File: src/rtl/button_conditioner.sv
// Push-button conditioner: synchronizes and debounces a raw pad, then emits
// press/release/long-press strobes and a wrapping press counter.
module button_conditioner #(
    parameter int unsigned DEBOUNCE_CYCLES   = 4,
    parameter int unsigned LONG_PRESS_CYCLES = 16,
    parameter logic        ACTIVE_LOW_IN     = 1'b1
) (
    input  logic       FAB_CCC_GL0,
    input  logic       FAB_RESET_N,
    input  logic       BTN_IN,
    output logic       GPIO_8_F2M,
    output logic       PRESS_PULSE,
    output logic       RELEASE_PULSE,
    output logic       LONG_PULSE,
    output logic [7:0] PRESS_CNT
);

    localparam logic [15:0] DEB_LAST  = 16'(DEBOUNCE_CYCLES - 1);
    localparam logic [23:0] HOLD_LAST = 24'(LONG_PRESS_CYCLES - 1);

    typedef enum logic [1:0] {
        IDLE,
        PRESS_WAIT,
        PRESSED,
        RELEASE_WAIT
    } state_t;

    state_t      state;
    state_t      state_nxt;
    logic [1:0]  sync;
    logic        btn;
    logic [15:0] deb_cnt;
    logic [15:0] deb_nxt;
    logic [23:0] hold_cnt;
    logic        long_done;
    logic        press_evt;
    logic        release_evt;
    logic        long_evt;

    assign btn = sync[1] ^ ACTIVE_LOW_IN;

    always_comb begin
        state_nxt   = state;
        deb_nxt     = deb_cnt;
        press_evt   = 1'b0;
        release_evt = 1'b0;
        case (state)
            IDLE: begin
                if (btn) begin
                    state_nxt = PRESS_WAIT;
                    deb_nxt   = '0;
                end
            end
            PRESS_WAIT: begin
                if (!btn) begin
                    state_nxt = IDLE;
                end else if (deb_cnt == DEB_LAST) begin
                    state_nxt = PRESSED;
                    press_evt = 1'b1;
                end else begin
                    deb_nxt = deb_cnt + 16'd1;
                end
            end
            PRESSED: begin
                if (!btn) begin
                    state_nxt = RELEASE_WAIT;
                    deb_nxt   = '0;
                end
            end
            RELEASE_WAIT: begin
                if (btn) begin
                    state_nxt = PRESSED;
                end else if (deb_cnt == DEB_LAST) begin
                    state_nxt   = IDLE;
                    release_evt = 1'b1;
                end else begin
                    deb_nxt = deb_cnt + 16'd1;
                end
            end
            default: state_nxt = IDLE;
        endcase
    end

    // Hold timing follows the debounced level, so release bounces inside
    // RELEASE_WAIT neither pause nor restart it.
    always_comb begin
        long_evt = GPIO_8_F2M && !long_done && (hold_cnt == HOLD_LAST);
    end

    always_ff @(posedge FAB_CCC_GL0) begin
        if (!FAB_RESET_N) begin
            sync          <= {2{ACTIVE_LOW_IN}};
            state         <= IDLE;
            deb_cnt       <= '0;
            hold_cnt      <= '0;
            long_done     <= 1'b0;
            GPIO_8_F2M    <= 1'b0;
            PRESS_PULSE   <= 1'b0;
            RELEASE_PULSE <= 1'b0;
            LONG_PULSE    <= 1'b0;
            PRESS_CNT     <= '0;
        end else begin
            sync          <= {sync[0], BTN_IN};
            state         <= state_nxt;
            deb_cnt       <= deb_nxt;
            PRESS_PULSE   <= press_evt;
            RELEASE_PULSE <= release_evt;
            LONG_PULSE    <= long_evt;
            if (press_evt) begin
                GPIO_8_F2M <= 1'b1;
                PRESS_CNT  <= PRESS_CNT + 8'd1;
                hold_cnt   <= '0;
                long_done  <= 1'b0;
            end else begin
                if (release_evt) begin
                    GPIO_8_F2M <= 1'b0;
                end
                if (GPIO_8_F2M && !long_done) begin
                    hold_cnt <= hold_cnt + 24'd1;
                    if (long_evt) begin
                        long_done <= 1'b1;
                    end
                end
            end
        end
    end

endmodule
File: config.mk
export PLATFORM = asap7
export DESIGN_NAME = button_conditioner
export DESIGN_NICKNAME = d
export VERILOG_FILES = /design/src/rtl/button_conditioner.sv
export SDC_FILE = /design/constraint.sdc
export NUM_CORES = 1
export LEC_CHECK = 0
export ABC_AREA = 0
export BUFFER_PORTS_ARGS = -buffer_cell BUFx2_ASAP7_75t_R
export CAP_MARGIN = 10
export CORE_ASPECT_RATIO = 0.6
export CORE_MARGIN = 0.75
export CORE_UTILIZATION = 30
export CORNER = TC
export CTS_CLUSTER_DIAMETER = 10
export CTS_CLUSTER_SIZE = 28
export DETAILED_ROUTE_END_ITERATION = 7
export PLACE_DENSITY = 0.58
export REMOVE_ABC_BUFFERS = 1
export SYNTH_ARGS = -nofsm -noshare
export SYNTH_HDL_FRONTEND = slang
export SYNTH_SLANG_ARGS = --single-unit
File: constraint.sdc
# times in ps, capacitances in fF
create_clock -name FAB_CCC_GL0 -period 650 [get_ports FAB_CCC_GL0]
set_input_delay 32.5 -clock FAB_CCC_GL0 [delete_from_list [all_inputs] [get_ports FAB_CCC_GL0]]
set_output_delay 32.5 -clock FAB_CCC_GL0 [all_outputs]
set_load 1 [all_outputs]
== Word-level counts from Yosys, hierarchy flattened ==
Index checks and enable logic that the tools add are counted.

* Bits in registers: 57
* Latch bits: 0
* Bits in writable memories: 0
* Bits in read-only memories: 0
* Input port bits: 3
* Word-level logic and storage cells: 54
* Memories: 0

* $add $sub $neg: 3
* Multipliers: 0
* Div/mod/pow operators: 0
* $lt $le $gt $ge: 0
* Eq/ne operators: 11
* Shift operators: 0
* Muxes and demuxes: 20
* Bitwise operators: 1
* Reduce and logical (&&, ||, !) cells: 9

{| class="wikitable"
|+ Operator list
! operator !! count
|-
| $mux W16 || 5
|-
| $pmux W16 S4 || 1
|-
| $add A24 B1 Y24 const B || 1
|-
| $eq A24 B4 Y1 const B || 1
|-
| $add A16 B1 Y16 const B || 1
|-
| $eq A16 B2 Y1 const B || 1
|-
| $mux W2 || 6
|-
| $add A8 B1 Y8 const B || 1
|-
| $ne A2 B2 Y1 const B || 4
|-
| $pmux W2 S4 || 1
|-
| $reduce_and A4 Y1 || 2
|-
| $mux W1 || 7
|-
| $ne A3 B3 Y1 const B || 2
|-
| $eq A2 B2 Y1 const B || 2
|-
| $eq A2 B1 Y1 const B || 1
|-
| $logic_and A1 B1 Y1 || 2
|-
| $logic_not A2 Y1 || 1
|-
| $reduce_and A2 Y1 || 1
|-
| $reduce_bool A2 Y1 || 1
|-
| $reduce_or A2 Y1 || 1
|-
| $logic_not A1 Y1 || 1
|-
| $not A1 Y1 || 1
|}

== Logic depth before layout (Yosys ltp) ==
Gate-level depths: netlist of run 1.

* Word-level depth: 6
* Gate-level depth with buffers: 8
* Mapped depth without buffers: 5

== Least setup slack after synthesis of run 1 ==
No wires, ideal clock.

* Path kind: register -> register
* From: register hold_cnt[4]
* To: register hold_cnt[20]
* Library setup time: 17.2 ps
* Data arrival time: 270.0 ps
* Required time: 632.8 ps
* Setup slack: 362.8 ps
* Stages on the path, launching flop included: 7
* Path buffers: 1
* Clock period less this slack: 287.2 ps
* Cells stage by stage: DFFHQNx1 > OR2x2 > BUFx2 > OR4x1 > OR5x1 > XOR2x2 > AND2x2

* Cells in the longest elaborated chain, start to end: 1

{| class="wikitable"
|+ RTL lines
! what !! line !! RTL
|-
| from (decl) || 34 || <nowiki>logic [23:0] hold_cnt;</nowiki>
|-
| from (signal assigned) || 119 || <nowiki>hold_cnt <= hold_cnt + 24'd1;</nowiki>
|-
| $add A24 B1 Y24 || 119 ||
|}

No other way between the ends.
A chain may end at the register's enable or synchronous reset.

== Worst setup path in the final report of run 1 ==
* From: register deb_cnt[4]
* To: register hold_cnt[15]

* Cells in the longest elaborated chain, start to end: 5

{| class="wikitable"
|+ RTL lines
! what !! line !! RTL
|-
| from (decl) || 32 || <nowiki>logic [15:0] deb_cnt;</nowiki>
|-
| from (signal assigned) || 105 || <nowiki>deb_cnt <= deb_nxt;</nowiki>
|-
| $eq A16 B2 Y1 || 57 || <nowiki>end else if (deb_cnt == DEB_LAST) begin</nowiki>
|-
| $mux W1 || 57 ||
|-
| $mux W1 || 55 || <nowiki>if (!btn) begin</nowiki>
|-
| $mux W1 || 47 || <nowiki>case (state)</nowiki>
|-
| $reduce_or A2 Y1 (no source line) || - ||
|}

No other way between the ends.

==> impl_metrics.csv, run 1 <==
group,metric,value,unit
timing,final_setup_violation_count,0,
timing,timing.fmax,3083,MHz
run_status,status,"completed",
placement,dp.final_hpwl,531.6,um
finish,drive_above_1_share,0.3482,
clock_tree,ctsHtreeMaxLevel,3,
timing,worst-slew-pin-transition,127.8,ps
pwr,p_leak,44.12,nW
routing,wl_m4,58,um
synth,synth_top_cell_area_share,0.3841,
clock_tree,cts_max_path_buffers,2,
timing,fin_crit,324.4,ps
timing,period_share,0.4991,
synth,synth_top_flop_cell,"DFFHQNx1",
setup_path,critical_path.cell_chain,"AND4x1 > AND4x2 > NAND3x2 > AND2x2 > AND2x2",
routing,dr_total_vias,2861,
worst_hold_path,worstHoldStart,"BTN_IN",
routing,wl_per_cell,1.832,um
setup_path,startpoint_type,"flop",
synth,post_synthesis_sequential_element_count,57,
timing,clock-skew-final,3.809,ps
routing,antenna_left,0,
worst_hold_path,hold_path.class,"in -> reg",
worst_hold_path,hold_path_depth,4,
timing,setup-tns-final,0,ps
flow_run,max_cap_viol_count,0,
placement,post_placement_setup_slack,334.1,ps
timing,rsz0062_at_grt,"false",
routing,drt-m2-wl,368,um
die,die_outline_area,183.7,um2
grt,number_of_global_route_vias_before_repair,2538,
clock_tree,clock_buffers_created_by_tritoncts,9,
routing,wl,740,um
clock_tree,clockRootBuffer,"BUFx4",
setup_path,path_type_of_the_worst_setup_path,"reg -> reg",
synth,yosysWarnings,1,
die,dieWidth,17.01,um
setup_path,reg_to_reg_setup_timing_slack,326,ps
die,initial_core_util,0.3042,
placement,routabilityCongestion,0.5455,
synth,synth.top_cells.by_area,"DFFHQNx1 38%, AND2x2 5.5%, OR3x1 5.1%",
clock_tree,insertion_delay,60,ps
timing,final-hold-violation-count,0,
synth,post_synth_most_frequent_cells,"57 x DFFHQNx1, 28 x INVx1, 27 x AND2x2",
placement,io_buffer_count,14,
synth,netlist_area,43.27,um2
synth,synth_cell_types,35,
pwr,max-vdd-ir-drop,0.8904,mV
grt,gr-total-overflow,0,
synth,synth.avg_cell_area,0.1327,um2
die,die_ht,10.80,um
finish,n_antenna_cell,0,
synth,synth_cells,326,
placement,detailed_place.area,44.53,um2
routing,dr.first_iter.drc_count,100,
setup_path,worst_r2r_path_depth,5,
grt,global_route_wire_length_before_repair,1207,um
setup_path,critical_path.max_fanout,24,
setup_path,critical_path.most_common_cell,"AND2x2",
setup_path,end_kind,"flop",
routing,drt_pre_antenna_iters,2,
setup_path,crit_required,706,ps
synth,async_set_or_reset_register_ratio_after_synthesis,0,
setup_path,arrival,380,ps
finish,post_layout_inst_area,46.01,um2
synth,synth.yosys.seq_area_share,0.3841,
die,core-area,142.3,um2
routing,route.m3.wl,299,um
routing,viasPerCell,7.082,
finish,layout.nets,336,
synth,synth_top_area_cell,"DFFHQNx1",
die,rows,34,
setup_path,cp_max_stage_delay,78,ps
worst_hold_path,min_delay_endpoint,"sync[0]$_SDFF_PN1_",
synth,most_numerous_cell_in_the_yosys_netlist,"DFFHQNx1",
grt,grt_max_degree,37,
clock_tree,clkSlewWorstSetupHoldPaths,19,ps
timing,relSlewSlack,0.6006,
finish,areaGrowthSynthToFinish,6.335,%
routing,residual_drc,0,
clock_tree,tritoncts_num_sinks,57,
pwr,power_density,3899,nW/um2
die,ios,15,
clock_tree,tritoncts_clock_tree,"done",
setup_path,regToRegStartpoint,"deb_cnt[4]$_SDFFE_PN0P_",
setup_path,slowest_stage,"DFFHQNx1",
grt,grt_usage,0.05262,
timing,number_of_max_slew_violations_in_the_final_report,0,
setup_path,r2r-end,"hold_cnt[15]$_SDFFE_PP0P_",
timing,setup_ws,325.6,ps
finish,finalCoreUtilization,0.3234,
## per-layer routing
layer	vias up	track usage	share of wire
M5	0	0.01318	0.016
M1	1162	-	-
M7	-	0	0
M4	11	0.01928	0.078
M2	1546	0.1418	0.50
M6	0	0	0
M3	142	0.08390	0.40
## flip-flops by register name, indices dropped and copies added (netlist names)
name	cells
deb_cnt	16
LONG_PULSE	1
long_done	1
hold_cnt	24
state	2
sync	2
PRESS_CNT	8
RELEASE_PULSE	1
GPIO_8_F2M	1
PRESS_PULSE	1
## report_power, final
part | switching [mW] | internal, mW
clock network | 0.0342 | 0.0371
logic | 0.00292 | 0.00112
registers | 0.000188 | 0.104
## final cells by class
cell class	count	area [um2]
well taps	68	1.983
repair buffers	15	1.094
fillers	647	96.26
flip-flops and latches	57	16.62
clock buffers	14	1.414
multi-input cells	222	23.68
inverters	28	1.225
## per-stage QoR
| stage | hold slack (ps) | total power, mW | std cells |
|---|---|---|---|
| after floorplan | 27.21 | 0.1103 | 307 |
| after global placement | 46.22 | 0.1119 | 389 |
| after detailed placement | 46.06 | 0.1119 | 389 |
| after CTS | 4.372 | 0.1812 | 404 |
| after global routing | 4.068 | 0.1849 | 404 |
| final | 5.369 | 0.1794 | 404 |
## worst max-delay path by stage
stage	start	endpoint	slack, ps	depth (start not counted)
6_report	deb_cnt[4]$_SDFFE_PN0P_	hold_cnt[15]$_SDFFE_PP0P_	326	5
5_1_grt	deb_cnt[4]$_SDFFE_PN0P_	hold_cnt[15]$_SDFFE_PP0P_	317	5
3_5_place_dp	deb_cnt[4]$_SDFFE_PN0P_	deb_cnt[14]$_SDFFE_PN0P_	334	5
3_3_place_gp	deb_cnt[4]$_SDFFE_PN0P_	deb_cnt[6]$_SDFFE_PN0P_	342	5
2_1_floorplan	deb_cnt[0]$_SDFFE_PN0P_	deb_cnt[13]$_SDFFE_PN0P_	360	5
4_1_cts	deb_cnt[4]$_SDFFE_PN0P_	deb_cnt[6]$_SDFFE_PN0P_	331	5
## cell usage in the layout (no fill, tap or decap), types with 13 or more instances in the layout
master / instances
OR4x1: 16
OA21x2: 13
INVx1: 28
OR3x1: 25
OAI21x1: 17
BUFx2: 19
OR2x2: 13
DFFHQNx1: 57
AND2x2: 27
AND3x1: 18
## critical path: cells and delay by family, from the launching register on
family | cells | cell delay, ps
and+or+nand+nor | 5 | 231
DFF | 1 | 78
## kinds of logic after synthesis
kind of cell | after synthesis | synth area share
compound gates | 56 | 0.1422
xor+xnor | 17 | 0.06334
buf+inv | 47 | 0.06873
flops | 57 | 0.3841
simple gates | 149 | 0.3416
## timing repair
item | in CTS | in global routing
endpoints found under the hold margin | 1 | 0
setup buffers | 0 | 0
resized for setup | 0 | 0
hold buffers | 1 | 0
Note: power is estimated with default switching activity, not from simulation.
==> inputs of run 2 (changes only) <==
==> constraint.sdc (replaced) <==
# times in ps, capacitances in fF
create_clock -name FAB_CCC_GL0 -period 302 [get_ports FAB_CCC_GL0]
set_input_delay 15.1 -clock FAB_CCC_GL0 [delete_from_list [all_inputs] [get_ports FAB_CCC_GL0]]
set_output_delay 15.1 -clock FAB_CCC_GL0 [all_outputs]
set_load 1 [all_outputs]
==> run 2 against run 1 <==
Sequential share of layout area down 2.1 points. First-iteration DRC count unchanged. Highest routed layer unchanged. Largest power group unchanged. Combinational power grew 140%. Critical path type unchanged. Core utilization rose by 2.0 points. Design area increased by 6.2%.
==> impl_metrics.csv, run 2 (same netlist as run 1, synthesis figures left out) <==
group,metric,value,unit
run_status,status,"completed",
clock_tree,insertion_delay,62,ps
clock_tree,tritoncts_clock_tree,"done",
grt,grt_max_degree,31,
pwr,report.power.total,0.4035,mW
routing,wl,791,um
placement,dp.final_hpwl,579.4,um
routing,dr_total_vias,2975,
finish,drive_above_1_share,0.4049,
placement,post-place-cells,416,
finish,areaGrowthSynthToFinish,12.91,%
die,initial_core_util,0.3042,
setup_path,reg_to_reg_setup_timing_slack,11,ps
finish,post_layout_nonfiller_instances,436,
setup_path,cpLargestDelayFamily,"simple AND/OR/NAND/NOR gates",
setup_path,path_type_of_the_worst_setup_path,"reg -> reg",
routing,dr.first_iter.drc_count,100,
die,rows,34,
finish,finalCoreUtilization,0.3434,
grt,number_of_global_route_vias_before_repair,2598,
clock_tree,cts_max_path_buffers,2,
timing,rsz0062_at_grt,"false",
timing,setup-tns-final,0,ps
placement,routabilityCongestion,0.5268,
finish,layout.nets,366,
grt,gr-total-overflow,0,
finish,final-seq-area,16.62,um2
clock_tree,clock_buffers_created_by_tritoncts,9,
clock_tree,clockRootBuffer,"BUFx4",
flow_run,max_cap_viol_count,0,
placement,io_buffer_count,14,
setup_path,slowest_stage,"DFFHQNx1",
grt,gr-usage-m3,0.08407,
clock_tree,tritoncts_num_sinks,57,
timing,fin_crit,290.6,ps
finish,final_cell_mix,"57 x DFFHQNx1, 28 x INVx1, 27 x AND2x2",
finish,fill_cells,666,
finish,mostFrequentLayoutCell,"DFFHQNx1",
setup_path,startpoint_type,"flop",
setup_path,cp_buf_inv_count,1,
setup_path,end_kind,"flop",
die,core-area,142.3,um2
pwr,p_leak,50.34,nW
setup_path,crit_required,352,ps
routing,residual_drc,0,
grt,m2_usage,0.1611,
clock_tree,post_cts_resized,0,
routing,wl_per_cell,1.814,um
timing,period_share,0.9622,
finish,max_flop_register,"hold_cnt",
setup_path,cp_max_stage_delay,65,ps
routing,drt_pre_antenna_iters,3,
timing,relSlewSlack,0.7121,
grt,grt_usage,0.05672,
setup_path,critical_path.max_fanout,4,
finish,area_of_the_multi_input_gates,23.68,um2
grt,grt_use_m4,0.02426,
finish,reg_top3,"hold_cnt: 24 flops, deb_cnt: 16 flops, PRESS_CNT: 8 flops",
grt,global_route_wire_length_before_repair,1292,um
timing,timing.fmax,3441,MHz
timing,final-hold-violation-count,0,
worst_hold_path,hold_path.class,"in -> reg",
timing,worst-slew-pin-transition,92.13,ps
pwr,power_density,8259,nW/um2
routing,antenna_left,0,
timing,final_setup_violation_count,0,
finish,largest_register_ff_count,24,
die,ios,15,
die,dieWidth,17.01,um
die,die_outline_area,183.7,um2
finish,n_antenna_cell,0,
die,die_ht,10.80,um
finish,post_layout_inst_area,48.86,um2
clock_tree,ctsHtreeMaxLevel,3,
grt,busiest_layer,"M2",
setup_path,critical_path.cell_chain,"OR4x1 > OR5x1 > OR3x1 > BUFx6f > OAI21x1 > AND3x1",
placement,detailed_place.area,46.95,um2
clock_tree,clkSlewWorstSetupHoldPaths,23,ps
routing,viasPerCell,6.823,
pwr,max-vdd-ir-drop,2.501,mV
timing,clock-skew-final,3.901,ps
setup_path,arrival,341,ps
timing,number_of_max_slew_violations_in_the_final_report,0,
-- run 2: path summary, 6_finish.rpt --
path / end / depth (start not counted) / from
worst max-delay path: hold_cnt[19]$_SDFFE_PP0P_ / 6 / hold_cnt[10]$_SDFFE_PP0P_
worst min-delay path: LONG_PULSE$_SDFF_PN0_ / 3 / FAB_RESET_N
worst max register to register: hold_cnt[19]$_SDFFE_PP0P_ / 6 / hold_cnt[10]$_SDFFE_PP0P_
worst min register to register: sync[1]$_SDFF_PN1_ / 1 / sync[0]$_SDFF_PN1_
-- run 2: report_power, final --
part	internal, mW	total (mW)	leakage [nW]	switching [mW]
logic	0.00316	0.00978	35.9	0.00658
registers	0.222	0.223	12.5	0.000408
clock network	0.0766	0.171	1.94	0.0944
total	0.302	0.404	50.3	0.101
-- run 2: timing repair --
action | 4_1_cts | 5_1_grt
hold buffers | 4 | 0
endpoints found under the setup margin | 0 | 0
hold endpoints to repair | 5 | 0
setup buffers | 0 | 0
-- run 2: final cells by class --
type                    instances  area share
inverters                      28     0.02507
repair buffers                 45     0.07640
well taps                      68     0.04058
flip-flops and latches         57      0.3402
clock inverters                 6     0.01015
clock buffers                  10     0.02298
multi-input cells             222      0.4846
-- run 2: tightest hold or removal path: stages --
cell	delay [ps]
BUFx2	15
BUFx2	25
AND2x2	24
-- run 2: metrics by stage --
| step | hold WS (ps) | worst slack, ps |
|---|---|---|
| after floorplan | 9.814 | 12.16 |
| after global placement | 38.80 | 17.79 |
| after detailed placement | 38.37 | 11.26 |
| after CTS | 1.827 | 11.73 |
| after global routing | 1.055 | 1.174 |
| final | 1.444 | 11.42 |
-- run 2: per-layer routing --
layer / routed length (um) / share of wire
M2: 415 / 0.52
M3: 307 / 0.39
M4: 58 / 0.073
M5: 9 / 0.011
M6: 0 / 0
M7: 0 / 0
==> inputs of run 3 (changes only) <==
==> constraint.sdc (replaced) <==
# times in ps, capacitances in fF
create_clock -name FAB_CCC_GL0 -period 300 [get_ports FAB_CCC_GL0]
set_input_delay 15 -clock FAB_CCC_GL0 [delete_from_list [all_inputs] [get_ports FAB_CCC_GL0]]
set_output_delay 15 -clock FAB_CCC_GL0 [all_outputs]
set_load 1 [all_outputs]
==> run 3 against run 2 <==
Via count down 0.24%. Cell count down 0.69%. Clock power up 44%. Flip-flop and latch count unchanged. Routed wire length down 1.9%. Core utilization up 0.44 points. Worst hold slack better by 1.8 ps. Critical path depth unchanged. Die area unchanged. Register-to-register slack worse by 9 ps. Total power up 19%. Combinational power down 2.8%. Highest routed layer unchanged.
==> impl_metrics.csv, run 3 (same netlist as run 1, synthesis figures left out) <==
group,metric,value,unit
run_status,status,"completed",
timing,setup_ws,2.330,ps
timing,relSlewSlack,0.7383,
die,initial_core_util,0.3042,
pwr,max-vdd-ir-drop,3.050,mV
finish,n_antenna_cell,0,
die,die_outline_area,183.7,um2
die,dieWidth,17.01,um
setup_path,startpoint_type,"flop",
routing,antenna_left,0,
routing,drt_pre_antenna_iters,3,
timing,final_setup_violation_count,0,
finish,layout.nets,363,
finish,reg_top3,"hold_cnt: 24 flops, deb_cnt: 16 flops, PRESS_CNT: 8 flops",
timing,worst_slack_on_hold_paths,3.284,ps
routing,dr.first_iter.drc_count,80,
grt,number_of_global_route_vias_before_repair,2621,
placement,routabilityCongestion,0.5315,
finish,drive_above_1_share,0.4055,
finish,final_cell_mix,"57 x DFFHQNx1, 28 x INVx1, 27 x AND2x2",
clock_tree,ctsHtreeMaxLevel,3,
routing,wl,776,um
placement,dp.final_hpwl,565.6,um
grt,gr-total-overflow,0,
worst_hold_path,hold_path.class,"in -> reg",
clock_tree,tritoncts_clock_tree,"done",
setup_path,arrival,356,ps
routing,viasPerCell,6.855,
clock_tree,clock_buffers_created_by_tritoncts,9,
placement,io_buffer_count,14,
placement,post_placement_setup_slack,3.260,ps
routing,wl_per_cell,1.792,um
setup_path,end_kind,"flop",
finish,max_flop_register,"hold_cnt",
finish,areaGrowthSynthToFinish,14.35,%
grt,global_route_wire_length_before_repair,1250,um
die,core-area,142.3,um2
clock_tree,clockRootBuffer,"BUFx4",
setup_path,path_type_of_the_worst_setup_path,"reg -> reg",
timing,timing.fmax,3359,MHz
timing,rsz0062_at_grt,"true",
flow_run,max_cap_viol_count,0,
finish,mostFrequentLayoutCell,"DFFHQNx1",
clock_tree,cts_max_path_buffers,2,
grt,grt_usage,0.05468,
finish,largest_register_ff_count,24,
routing,residual_drc,0,
timing,final-hold-violation-count,0,
timing,fin_crit,297.7,ps
die,ios,15,
pwr,power_density,9708,nW/um2
setup_path,critical_path.max_fanout,6,
die,die_ht,10.80,um
timing,clock-skew-final,3.973,ps
clock_tree,clkSlewWorstSetupHoldPaths,21,ps
clock_tree,tritoncts_num_sinks,57,
die,rows,34,
pwr,report.power.total,0.4804,mW
grt,grt_max_degree,25,
timing,number_of_max_slew_violations_in_the_final_report,0,
finish,post_layout_nonfiller_instances,433,
placement,post-place-cells,413,
clock_tree,insertion_delay,62,ps
routing,dr_total_vias,2968,
pwr,p_leak,51.43,nW
timing,worst-slew-pin-transition,83.74,ps
setup_path,crit_required,358,ps
timing,period_share,0.9922,
==> run 3: repair_timing <==
action / 4_1_cts / 5_1_grt
gates resized for setup: 0 / 2
setup buffers: 0 / 1
endpoints found under the setup margin: 0 / 5
hold buffers: 3 / 0
hold endpoints to repair: 10 / 0
==> run 3: stage by stage <==
step	utilization	setup TNS (ps)	area, um2
after CTS	0.3470	0	49.37
after global placement	0.3281	0	46.69
after detailed placement	0.3281	0	46.69
after floorplan	-	0	41.52
final	0.3478	0	49.48
after global routing	0.3478	-0.6316	49.48
==> run 3: final cells by class <==
| cell class | instances | area (um2) |
|---|---|---|
| Fill cell | 646 | 92.79 |
| Multi-Input combinational cell | 222 | 23.71 |
| Sequential cell | 57 | 16.62 |
| Timing Repair Buffer | 42 | 3.485 |
| Clock buffer | 15 | 2.391 |
| Tap cell | 68 | 1.983 |
| Inverter | 28 | 1.225 |
| Clock inverter | 1 | 0.07290 |
==> run 3: path summary, 6_finish.rpt <==
kind,start,endpoint,slack (ps),cells after the start
worst min-delay path,BTN_IN,sync[0]$_SDFF_PN1_,3,5
worst min register to register,sync[0]$_SDFF_PN1_,sync[1]$_SDFF_PN1_,46,1
worst max register to register,deb_cnt[0]$_SDFFE_PN0P_,deb_cnt[14]$_SDFFE_PN0P_,2,6
worst max-delay path,deb_cnt[0]$_SDFFE_PN0P_,deb_cnt[14]$_SDFFE_PN0P_,2,6
==> run 3: power breakdown <==
part	total (mW)	internal, mW	switching, mW
registers	0.225	0.224	0.000416
clock network	0.246	0.158	0.0882
logic	0.00951	0.00304	0.00644
==> run 3: layer usage <==
metal | wire (um) | GRT usage | vias to the layer above
M1 | - | - | 1218
M2 | 412 | 0.1520 | 1636
M3 | 300 | 0.08077 | 101
M4 | 49 | 0.02101 | 13
M5 | 14 | 0.01577 | 0
M6 | 0 | 0 | 0
M7 | 0 | 0 | -
==> run 3: worst max-delay path, cell delays in order (launching register included) <==
cell	delay (ps)
DFFHQNx1	70
OR4x2	53
BUFx3	27
OR4x2	57
OR2x2	28
OA211x2	34
OA21x2	24
